### src/rtl/vram_arbiter.sv
// vram_arbiter: shares the single-port VRAM between the gfx fetcher (absolute priority) and the CPU req/ack bus.
// Define VRAM_WRBUF_EN to add a WRBUF_DEPTH-entry posted-write FIFO in front of the port.
module vram_arbiter #(
    parameter int WRBUF_DEPTH = 4
) (
    input  logic        clk_i,
    input  logic        rst_ni,
    input  logic        gfx_req_i,
    input  logic [13:0] gfx_vaddr_i,
    output logic [15:0] gfx_vdata_o,
    input  logic        cpu_req_i,
    input  logic        cpu_wr_i,
    input  logic [13:0] cpu_addr_i,
    input  logic [15:0] cpu_wrdata_i,
    input  logic [1:0]  cpu_bytesel_i,
    output logic        cpu_ack_o,
    output logic [15:0] cpu_rddata_o,
    output logic [13:0] ram_addr_o,
    output logic [15:0] ram_wrdata_o,
    output logic [1:0]  ram_wren_o,
    input  logic [15:0] ram_rddata_i
);
    typedef enum logic [1:0] {IDLE, GRANT, ACK} state_e;

    state_e      state_q, state_d;
    logic [15:0] rddata_q;
    logic        wb_en, wb_push, wb_pop, wb_empty, rd_go, grant;
    logic [13:0] wb_addr;
    logic [15:0] wb_data;
    logic [1:0]  wb_be;

    if (WRBUF_DEPTH < 2 || (WRBUF_DEPTH & (WRBUF_DEPTH - 1)) != 0) begin : g_bad_depth
        $error("WRBUF_DEPTH must be a power of 2 and at least 2");
    end

`ifdef VRAM_WRBUF_EN
    localparam int AW = $clog2(WRBUF_DEPTH);
    logic [AW:0] wptr_q, rptr_q;
    logic        wb_full;
    logic [13:0] addr_q [WRBUF_DEPTH];
    logic [15:0] data_q [WRBUF_DEPTH];
    logic [1:0]  be_q   [WRBUF_DEPTH];
    assign wb_en    = 1'b1;
    assign wb_empty = wptr_q == rptr_q;
    assign wb_full  = wptr_q == {~rptr_q[AW], rptr_q[AW-1:0]};
    // writes bypass GRANT: they are acked as soon as they land in the FIFO
    assign wb_push  = state_q == IDLE && cpu_req_i && cpu_wr_i && !wb_full;
    assign wb_pop   = !gfx_req_i && !wb_empty;
    assign wb_addr  = addr_q[rptr_q[AW-1:0]];
    assign wb_data  = data_q[rptr_q[AW-1:0]];
    assign wb_be    = be_q[rptr_q[AW-1:0]];
    always_ff @(posedge clk_i or negedge rst_ni) begin
        if (!rst_ni) begin
            wptr_q <= '0;
            rptr_q <= '0;
        end else begin
            if (wb_push) wptr_q <= wptr_q + (AW+1)'(1);
            if (wb_pop) rptr_q <= rptr_q + (AW+1)'(1);
        end
    end
    always_ff @(posedge clk_i) begin
        if (wb_push) begin
            addr_q[wptr_q[AW-1:0]] <= cpu_addr_i;
            data_q[wptr_q[AW-1:0]] <= cpu_wrdata_i;
            be_q[wptr_q[AW-1:0]]   <= cpu_bytesel_i;
        end
    end
`else
    assign wb_en    = 1'b0;
    assign wb_empty = 1'b1;
    assign wb_push  = 1'b0;
    assign wb_pop   = 1'b0;
    assign wb_addr  = '0;
    assign wb_data  = '0;
    assign wb_be    = '0;
`endif

    // reads (and unbuffered writes) only start when the port is free and no posted write is pending
    assign rd_go = cpu_req_i && !gfx_req_i && wb_empty && !(wb_en && cpu_wr_i);

    always_ff @(posedge clk_i or negedge rst_ni) begin
        if (!rst_ni) state_q <= IDLE;
        else state_q <= state_d;
    end

    always_comb begin
        state_d = state_q == IDLE  ? (wb_push ? ACK : rd_go ? GRANT : IDLE) :
                  state_q == GRANT ? (gfx_req_i ? GRANT : ACK) : IDLE;
    end

    always_comb begin
        grant        = state_q == GRANT && !gfx_req_i;
        ram_addr_o   = wb_pop ? wb_addr : grant ? cpu_addr_i : gfx_vaddr_i;
        ram_wrdata_o = wb_pop ? wb_data : cpu_wrdata_i;
        ram_wren_o   = wb_pop ? wb_be : (grant && cpu_wr_i) ? cpu_bytesel_i : 2'b00;
        cpu_ack_o    = state_q == ACK;
        // read data arrives with the ack, so it is passed through on that cycle and held afterwards
        cpu_rddata_o = (state_q == ACK && !cpu_wr_i) ? ram_rddata_i : rddata_q;
        gfx_vdata_o  = ram_rddata_i;
    end

    always_ff @(posedge clk_i or negedge rst_ni) begin
        if (!rst_ni) rddata_q <= '0;
        else if (state_q == ACK && !cpu_wr_i) rddata_q <= ram_rddata_i;
    end
endmodule
### config.mk
export PLATFORM = ihp-sg13g2
export DESIGN_NAME = vram_arbiter
export DESIGN_NICKNAME = d
export VERILOG_FILES = /design/src/rtl/vram_arbiter.sv
export SDC_FILE = /design/constraint.sdc
export NUM_CORES = 1
export LEC_CHECK = 0
export ABC_AREA = 1
export ABC_CLOCK_PERIOD_IN_PS = 800
export BUFFER_PORTS_ARGS = -buffer_cell sg13g2_buf_2
export CORE_MARGIN = 20
export CORE_UTILIZATION = 35
export CTS_BUF_LIST = sg13g2_buf_8
export DETAILED_ROUTE_END_ITERATION = 6
export GPL_TIMING_DRIVEN = 0
export PLACE_DENSITY = 0.8
export SLEW_MARGIN = 40
export SYNTH_ARGS = -nofsm -noshare
export SYNTH_HDL_FRONTEND = slang
export SYNTH_SLANG_ARGS = --single-unit
### constraint.sdc
create_clock -name clk_i -period 0.8 [get_ports clk_i]
set_input_delay 0.16 -clock clk_i [delete_from_list [all_inputs] [get_ports clk_i]]
set_output_delay 0.16 -clock clk_i [all_outputs]
set_load 0.02 [all_outputs]
Word-level counts from Yosys, hierarchy flattened:

Cells that the tools add are included.

* flip-flop bits (word level): 18
* bits of input ports: 67
* output and inout bits: 65
* logic and storage cells: 18

* equal/unequal tests: 2
* muxes and demuxes: 7
* reductions and logical operators: 7

Operators with widths (number)
* two-way mux 16 bit: 1
* two-way mux 14 bit: 1
* two-way mux 2 bit: 4
* logical AND 1 bit: 4
* equality test 2 x 1 -> 1 bit, second input constant: 1
* equality test 2 bit, second input constant: 1
* logical NOT 1 bit: 2
* logical NOT 2 bit: 1
* two-way mux 1 bit: 1

Logic depth before layout (Yosys ltp):

Gate-level depths: netlist of the first run.

* depth in word-level cells: 4
* gate-level depth with buffers: 7

Worst setup path after synthesis of the first run:

Ideal clock, no wire load.

* kind: register to output
* start point: register state_q[0]
* end point: output port cpu_rddata_o[10]
* data arrival time: 672 ps
* slack: -32 ps
* stages on the path, launching flop included: 8
* buffers on the path: 3
* path through: dfrbpq_1 buf_4 inv_1 nand3_1 buf_4 buf_8 nand2_1 nand2_1

* longest elaborated chain between the ends: 3

Ends and longest elaborated chain
* start, declared: line 25 `state_e state_q, state_d;`
* start signal, assigned: line 83 `else state_q <= state_d;`
* equality test 2 bit: line 98 `cpu_rddata_o = (state_q == ACK && !cpu_wr_i) ? ram_rddata_i : rddata_q;`
* logical AND 1 bit: line 98
* two-way mux 16 bit
* end, declared: line 17 `output logic [15:0] cpu_rddata_o,`

Every way passes these cells.

Final worst setup path of the first run:

* start point: register state_q[0]
* end point: output port cpu_rddata_o[12]

Same word-level chain as after synthesis.

==> results.md, run 1 <==
- Final Hold Viols: 0
- Clock slew at reported path FFs: 0.03 ns
- CTS hold repair buffers: 0
- Starting Density: 0.378
- Ratio of cells with drive above 1 in the final layout: 0.644
- Yosys top cell by area: dfrbpq_1
- Row count: 19
- Drt pass-1 iters: 4
- Setup crit end kind: primary output
- FF+latch count, synth: 18
- Storage cell area: 885 um2
- VDD IR max: 0.0159 V
- Syn Nets: 230
- Power share of the clock group: 0.155
- WP data required: 0.64 ns
- Final hold slack: 0.192 ns
- Final GP Congestion: 0.603
- Nets: 384
- Most common cell after layout, fill and taps aside: buf_2
- Failing checks: negative setup slack
- Sequential share of the synthesized area: 0.426
- Initial antenna violation count: 0
- N_diodes: 0
- Sequential power share: 0.391
- # DRC: 0
- Mean routed wirelength per cell: 26.3 um
- Crit-path max FO: 8
- First-pass GRT wire length: 11400 um
- Fin Setup TNS: -9.38 ns
- Mapped Avg Cell Area: 12.7 um2
- Routed via count: 1465
- Core area: 5480 um2
- Vias in the first global route: 1493
- Synth top area share: 0.426
- Worst Setup Path Type: reg2out
- Worst min-delay path class: in2reg
- Num tapcells: 0
- Congestion Overflow GR: 0
- Worst R2R Setup Slack: -0.11 ns
- Total track usage: 0.0785
- Final worst slack: -0.303 ns
- I/O pin cnt: 132
- IO Port Bufs: 115
- Number of routed nets with antenna violations: 0
- Die width: 117 um
- Skew-Pair Late Insertion Delay: 0.14 ns
- # clock sinks: 18
- Root Driver: buf_8
- P&R area growth vs syn: 111%
- Pins Over Slew Limit: 0
- CTS H-tree lvls: 2
- Longest Clk Path Bufs: 2
- Final-report setup violation count: 43
- FILL cells: 222
- Die height: 117 um
- Die Area: 13700 um2
- Status: finished, violations left
- RSZ-0062 raised after global routing: yes
- WP data arrival: 0.94 ns
- DP Wirelength: 6280 um
- CTS tree: done
- Total CTS buffers: 5
- Max_slew headroom: 0.910
- P_leak: 127 nW
- Max Fclk: 906 MHz
- Most frequent cells in the layout: buf_2 (103), nand2_2 (49), buf_1 (45), buf_8 (36), nand3_1 (33)
- Post-route clock period utilization: 1.38
- Cell Int Power: 3.30 mW
- Synth area leaders: dfrbpq_1 (43%), nand2_1 (21%), nand3_1 (14%)
- Cell count after synthesis: 163
- Switch share: 0.270
- Minimum clock period: 1.10 ns
- PD cells: 1030 nW/um2
- Synth Warn #: 1
- # Max-Cap Violations: 0
- Slew at the pin closest to its max-slew limit: 0.226 ns
- Max-fanout violation count: 0
- Total chip power: 4.51 mW
- Routed Wire Length: 8340 um
- Clock Skews: 0.00107 ns
- Sw Pwr: 1.22 mW
- Multi-input logic area: 982 um2
- Critical Path Source Type: flip-flop
- Synthesized cell area: 2070 um2
- Initial DRC Count: 114
- Largest net degree at the start of global routing: 9
- Comb pwr share: 0.454
- Final Cell Area: 4370 um2
- Via density: 4.62
- Area after DPL: 3310 um2
- Yosys cell types: 12
- DP Worst Slack: -0.558 ns
cell type report:
cell class / instances / area share
Sequential cell: 18 / 0.203
Inverter: 6 / 0.0108
Clock buffer: 5 / 0.0270
Multi-Input combinational cell: 99 / 0.225
Timing Repair Buffer: 148 / 0.440
Buffer: 39 / 0.0922
Clock inverter: 2 / 0.00249
stage by stage:
step | util | std cells
floorplan | - | 163
global placement | 0.590 | 278
detailed placement | 0.603 | 288
CTS | 0.749 | 315
global route | 0.797 | 317
finish | 0.797 | 317
synth_stat cells:
library cell and n:
buf_1 34, nor3_2 2, nand2_1 61, dfrbpq_1 18, inv_2 1, buf_4 3
nor2_2 2, inv_1 5, nand3_1 33, nand2_2 1, buf_2 1, buf_8 2
power groups by stage:
stage	clock network [mW]	registers, mW	logic (mW)
floorplan	0	1.74	0.735
CTS	0.717	1.76	1.86
finish	0.702	1.76	2.05
global placement	0	1.75	1.26
global route	0.755	1.78	2.17
detailed placement	0	1.76	1.30
sequential cells by signal, indices dropped and copies added (netlist names):
| signal | cells |
|---|---|
| state_q | 2 |
| rddata_q | 16 |
cell families after synthesis:
kind of cell           synth area share
buffers and inverters             0.184
DFF                               0.426
and+or+nand+nor                   0.390
path summary, 6_finish.rpt:
kind	cells past startpoint	from	end
max in group asynchronous	3	rst_ni	rddata_q[0]
min in group asynchronous	1	rst_ni	state_q[0]
worst max register to register	9	state_q[0]	rddata_q[13]
worst max-delay path	9	state_q[0]	cpu_rddata_o[12]
worst min-delay path	3	cpu_req_i	state_q[0]
worst min register to register	2	rddata_q[15]	rddata_q[15]
routing by layer:
| metal | wire [um] | vias to the layer above | part of all wire | track usage |
|---|---|---|---|---|
| Metal1 | - | 810 | - | - |
| Metal5 | 0 | - | 0 | 0 |
| Metal2 | 5210 | 637 | 0.63 | 0.226 |
| Metal3 | 3060 | 18 | 0.37 | 0.104 |
| Metal4 | 68 | 0 | 0.0082 | 0 |
what timing repair did:
item	4_1_cts	5_1_grt
setup endpoints to repair	51	57
setup buffers	25	8
resized for setup	66	32
pin swaps	9	8
critical path, cell delays in order, from the launching register on:
cell and delay (ns):
dfrbpq_2 0.20, buf_16 0.08, inv_8 0.02, nand3_1 0.06
buf_4 0.10, buf_16 0.07, buf_16 0.07, nand2_2 0.03
nand2_2 0.07, buf_8 0.09
(Power assumes the default switching activity.)
==> run 2: changes to the inputs <==
Settings changed: SKIP_LAST_GASP from default to 1.
==> run 2 against run 1 <==
Effect of this change:
- the flow still finishes with violations (negative setup slack)
- non-clock buffer count did not move
- cell count is the same
- clock power is essentially flat
- register-to-register slack about the same
- wire length decreased by 1.1%
- total power is 0.62% lower
- utilization down 1.2 points
- clock skew about the same
- sequential power is essentially flat
- largest cell class unchanged
- largest power group unchanged
==> results.md, run 2 (synthesis results as in run 1) <==
- Row count: 19
- # clock sinks: 18
- Hold EP: state_q[0]
- Skew-Pair Late Insertion Delay: 0.14 ns
- Via density: 4.65
- Minimum clock period: 1.10 ns
- Clock slew at reported path FFs: 0.03 ns
- Core area: 5480 um2
- Max-fanout violation count: 0
- Register name with the most flops: rddata_q
- Vias in the first global route: 1493
- N_diodes: 0
- # DRC: 0
- DP Wirelength: 6280 um
- Crit path max-delay cell type: dfrbpq_2
- Final Hold Viols: 0
- Worst R2R Start: state_q[0]
- Congestion Overflow GR: 0
- Buffer and inverter count on the worst path: 6
- Final GP Congestion: 0.603
- Longest Clk Path Bufs: 2
- Routed via count: 1473
- Reg2reg path depth: 9
- CTS H-tree lvls: 2
- Num tapcells: 0
- CP max stage delay: 0.20 ns
- Setup crit end kind: primary output
- Die width: 117 um
- Max_slew headroom: 0.910
- Top Registers: rddata_q: 16 flops, state_q: 2 flops
- Pins Over Slew Limit: 0
- I/O pin cnt: 132
- Final hold slack: 0.189 ns
- CP delay by family, top: buffers and inverters
- Max Fclk: 907 MHz
- Nets: 384
- P_leak: 129 nW
- Worst R2R Setup Slack: -0.11 ns
- PD cells: 1040 nW/um2
- Die Area: 13700 um2
- Critical Path Source Type: flip-flop
- P&R area growth vs syn: 108%
- Reg2reg end: rddata_q[13]
- Ratio of cells with drive above 1 in the final layout: 0.625
- Drt pass-1 iters: 4
- Failing checks: negative setup slack
- Largest net degree at the start of global routing: 9
- Slew at the pin closest to its max-slew limit: 0.225 ns
- Starting Density: 0.378
- Mean routed wirelength per cell: 26.0 um
- Total track usage: 0.0785
- Total CTS buffers: 5
- Die height: 117 um
- Initial antenna violation count: 0
- Clock Skews: 0.00101 ns
- # Max-Cap Violations: 0
- Final core utilization: 0.785
- Max reg flops: 16
- Most common cell after layout, fill and taps aside: buf_2
- RSZ-0062 raised after global routing: yes
- WP data required: 0.64 ns
- Status: finished, violations left
- IO Port Bufs: 115
- Final-report setup violation count: 43
- Final worst slack: -0.302 ns
- Worst min-delay path class: in2reg
- Worst Setup Path Type: reg2out
- Number of routed nets with antenna violations: 0
- WP data arrival: 0.94 ns
- First-pass GRT wire length: 11400 um
- CTS tree: done
- VDD IR max: 0.0175 V
- Most frequent cell on the critical path: buf_16
- Post-route clock period utilization: 1.38
- Routed Wire Length: 8250 um
- Final Cell Area: 4300 um2
- FILL cells: 232
- WHS Path Cells: 3
- Crit-path max FO: 8
- Most frequent cells in the layout: buf_2 (106), buf_1 (45), nand2_2 (43), buf_8 (33), nand3_1 (33)
- Worst min-delay path startpoint: cpu_req_i
- Worst path cell trace: buf_16, inv_8, nand3_1, buf_4, buf_16, buf_16, nand2_2, nand2_2, buf_8
- Area after DPL: 3310 um2
- Root Driver: buf_8
- Initial DRC Count: 106
[run 2: cell types whose count changed in the layout (fill, tap and decap cells not counted)]
cell     change
nand2_2      -6
buf_2        +3
buf_8        -3
nand2_1      +6
[run 2: how the worst max path moves through the flow]
stage | start | end | slack [ns] | cells past startpoint
after floorplan | state_q[1] | ram_wren_o[0] | -0.01 | 4
after global placement | gfx_req_i | ram_addr_o[4] | -0.22 | 7
after detailed placement | state_q[0] | cpu_rddata_o[9] | -0.56 | 10
after CTS | state_q[0] | cpu_rddata_o[13] | -0.30 | 9
after global routing | state_q[0] | cpu_rddata_o[12] | -0.36 | 9
final | state_q[0] | cpu_rddata_o[12] | -0.30 | 9
[run 2: worst register-to-register path: cells and delay by family (launching register included)]
kind	cells	stage delay, ns
buf+inv	6	0.44
flops	1	0.20
simple gates	3	0.16
[run 2: stage by stage]
step / cells / setup TNS (ns) / power (mW) / worst slack [ns]
after floorplan: 163 / -0.0761 / 2.48 / -0.0131
after global placement: 278 / -5.57 / 3.02 / -0.217
after detailed placement: 288 / -17.58 / 3.06 / -0.558
after CTS: 315 / -8.89 / 4.33 / -0.303
after global routing: 317 / -11.47 / 4.68 / -0.357
final: 317 / -9.37 / 4.49 / -0.302
[run 2: what timing repair did]
item / 4_1_cts / 5_1_grt
pin swaps: 9 / 8
setup buffers: 25 / 8
gates resized for setup: 66 / 23
hold buffers: 0 / 0
endpoints found under the setup margin: 51 / 57
[run 2: metal layers]
| metal | GRT usage | part of all wire | wire length (um) |
|---|---|---|---|
| Metal4 | 0 | 0.015 | 120 |
| Metal2 | 0.226 | 0.61 | 5050 |
| Metal5 | 0 | 0 | 0 |
| Metal3 | 0.104 | 0.37 | 3080 |
[run 2: layout make-up]
type,count,area (um2),share of cell area
Buffer,39,403,0.0936
Clock buffer,5,118,0.0274
Clock inverter,2,10.9,0.00253
Inverter,6,47.2,0.0110
Multi-Input combinational cell,99,960,0.223
Sequential cell,18,885,0.206
Timing Repair Buffer,148,1880,0.437
[run 2: where the power goes]
part | total [mW] | switching [mW] | internal (mW)
combinational | 2.02 | 0.898 | 1.12
sequential | 1.76 | 0.0799 | 1.68
clock | 0.702 | 0.235 | 0.467
total | 4.49 | 1.21 | 3.27
==> run 3: changes to the inputs <==
Settings changed: ABC_AREA 1 to default, CORE_UTILIZATION 35 to 33, SKIP_LAST_GASP 1 to default.
==> run 3 against run 2 <==
Effect of this change:
- the flow still finishes with violations (negative setup slack)
- clock power about the same
- hold slack improved by 0.021 ns
- sequential power about the same
- synthesized cell count decreased by 44%
- non-clock buffer count decreased by 21
- clock skew about the same
- fmax decreased by 8.7%
- critical path depth decreased by 2
- first-iteration DRC count decreased by 60%
- final area decreased by 12%
- critical path type unchanged
- highest routed layer unchanged
==> results.md, run 3 <==
- P&R area growth vs syn: 106%
- Slew at the pin closest to its max-slew limit: 0.237 ns
- Critical path endpoint: cpu_rddata_o[11]
- Storage cell area: 885 um2
- Die height: 115 um
- Yosys top cell by area: dfrbpq_1
- CP Launch Point: state_q[1]
- Failing checks: negative setup slack
- Routed wl Metal4: 65 um
- Worst Setup Path Type: reg2out
- VDD IR max: 0.00728 V
- P_leak: 147 nW
- Prevailing post-synth register cell: dfrbpq_1
- Final GP Congestion: 0.675
- RSZ-0062 raised after global routing: yes
- Final Cell Area: 3790 um2
- Nets: 297
- GR Layer Usage Metal4: 0
- Register name with the most flops: rddata_q
- Synth Warn #: 1
- Metal2 WL: 3920 um
- Mean routed wirelength per cell: 30.5 um
- Simple-gate share of the synthesized area: 0.0452
- Post-route clock period utilization: 1.51
- Core area: 5340 um2
- Worst R2R Setup Slack: -0.21 ns
- Final-report setup violation count: 48
- First-pass GRT wire length: 9580 um
- Fin Setup TNS: -13.61 ns
- Root Driver: buf_8
- Cells after DPL: 211
- Max_slew headroom: 0.906
- Top cells by instance count after synthesis: buf_1 (32), mux2_1 (23), dfrbpq_1 (18)
- Longest Clk Path Bufs: 2
- Mapped Avg Cell Area: 20.1 um2
- Yosys cell types: 13
- Row count: 19
- Max reg flops: 16
- GR Util Metal2: 0.183
- Setup crit end kind: primary output
- Clock slew at reported path FFs: 0.03 ns
- Final hold slack: 0.209 ns
- Num tapcells: 0
- Multi-input logic area: 695 um2
- Xor and xnor area share after synthesis: 0
- Final worst slack: -0.408 ns
- Crit-path max FO: 8
- Worst R2R Start: state_q[1]
- Total CTS buffers: 5
- Reg2reg end: rddata_q[12]
- Area fraction in compound gates after synthesis: 0.00492
- Post-synthesis mux area share: 0.302
- Routed via count: 1027
- IO Port Bufs: 115
- Synthesized cell area: 1850 um2
- Total chip power: 4.54 mW
- Skew-Pair Late Insertion Delay: 0.14 ns
- I/O pin cnt: 132
- Routed wire length on Metal3: 3070 um
- FF+latch count, synth: 18
- Cell Count, Final, Fillers Out: 231
- Top Registers: rddata_q: 16 flops, state_q: 2 flops
- PD cells: 1200 nW/um2
- Busiest grt layer: Metal2
- Area after DPL: 2990 um2
- Final Hold Viols: 0
- WP data arrival: 1.05 ns
- Max-fanout violation count: 0
- Ratio of cells with drive above 1 in the final layout: 0.723
- Minimum clock period: 1.21 ns
- Vias in the first global route: 1154
- Pins Over Slew Limit: 0
- CTS tree: done
- Initial antenna violation count: 0
- Routed Wire Length: 7050 um
- Congestion Overflow GR: 0
- N_diodes: 0
- # DRC: 0
- DP Wirelength: 5900 um
- Syn Nets: 159
- CTS H-tree lvls: 2
- Status: finished, violations left
- Worst min-delay path class: in2async
- Cell count after synthesis: 92
- Most frequent cells in the layout: buf_2 (84), buf_1 (42), buf_8 (41), mux2_2 (30), dfrbpq_1 (16)
- Die width: 115 um
- Most common cell after layout, fill and taps aside: buf_2
- Clock Skews: 0.00112 ns
- Starting Density: 0.345
- Sequential share of the synthesized area: 0.478
- Drt pass-1 iters: 4
- Synth top area share: 0.478
- Max Fclk: 828 MHz
- Die Area: 13200 um2
- Number of routed nets with antenna violations: 0
- Reg2reg path depth: 7
- Critical Path Source Type: flip-flop
- Metal3 usage: 0.115
- Initial DRC Count: 42
- Via density: 4.45
- Synth area leaders: dfrbpq_1 (48%), mux2_1 (23%), buf_1 (13%)
- Most frequent cell after synthesis: buf_1
- Total track usage: 0.0725
- Largest family of logic cells by synthesized area: multiplexers
- Largest net degree at the start of global routing: 9
- WP data required: 0.64 ns
- # clock sinks: 18
- # Max-Cap Violations: 0
- FILL cells: 242
[run 3: changes by cell type after synthesis, sizes merged, moves of 2 or more]
cell   before  now
nand2      62    1
nand3      33    0
mux2        0   30
buf        40   35
inv         6    1
and3        0    2
nor2        2    0
nor2b       0    2
[run 3: through the flow]
stage / setup slack [ns] / utilization
4_1_cts: -0.415 / 0.707
5_1_grt: -0.446 / 0.710
3_5_place_dp: -0.595 / 0.559
2_1_floorplan: -0.213 / -
3_3_place_gp: -0.371 / 0.554
6_report: -0.408 / 0.710
[run 3: worst max-delay path, cell delays in order, from the launching register on]
cell	delay [ns]
dfrbpq_2	0.19
nor2b_2	0.11
nor2b_2	0.12
buf_8	0.08
buf_16	0.07
buf_16	0.07
mux2_2	0.19
buf_8	0.09
[run 3: worst min-delay path by stage]
stage	from	endpoint	slack, ns	depth (start not counted)
after floorplan	state_q[1]	state_q[0]	0.24	1
after global placement	state_q[1]	state_q[0]	0.25	1
after detailed placement	state_q[1]	state_q[0]	0.25	1
after CTS	rst_ni	rddata_q[4]	0.21	1
after global routing	rst_ni	rddata_q[4]	0.21	1
final	rst_ni	rddata_q[4]	0.21	1
[run 3: what timing repair did]
item                                    CTS  global route
pin swaps                                 2             2
endpoints found under the setup margin   49            48
hold buffers                              0             0
gates resized for setup                  46             6
setup buffers                            10             6
[run 3: logic make-up after synthesis]
family | count (synthesis)
compound gates | 1
simple gates | 7
mux | 30
flops | 18
buf+inv | 36
[run 3: final cells by class]
| cell class | count | area share |
|---|---|---|
| Clock inverter | 3 | 0.00431 |
| Sequential cell | 18 | 0.233 |
| Inverter | 1 | 0.00287 |
| Timing Repair Buffer | 132 | 0.466 |
| Buffer | 34 | 0.0794 |
| Clock buffer | 5 | 0.0311 |
| Multi-Input combinational cell | 38 | 0.183 |
[run 3: report_power, final]
group | internal [mW] | switching (mW)
Combinational | 1.30 | 0.759
Clock | 0.470 | 0.233
Sequential | 1.71 | 0.0643
Total | 3.48 | 1.06
[run 3: routing by layer]
metal | vias to the layer above | share of wire
Metal1 | 571 | -
Metal2 | 446 | 0.56
Metal3 | 10 | 0.44
Metal4 | 0 | 0.0092
Metal5 | - | 0
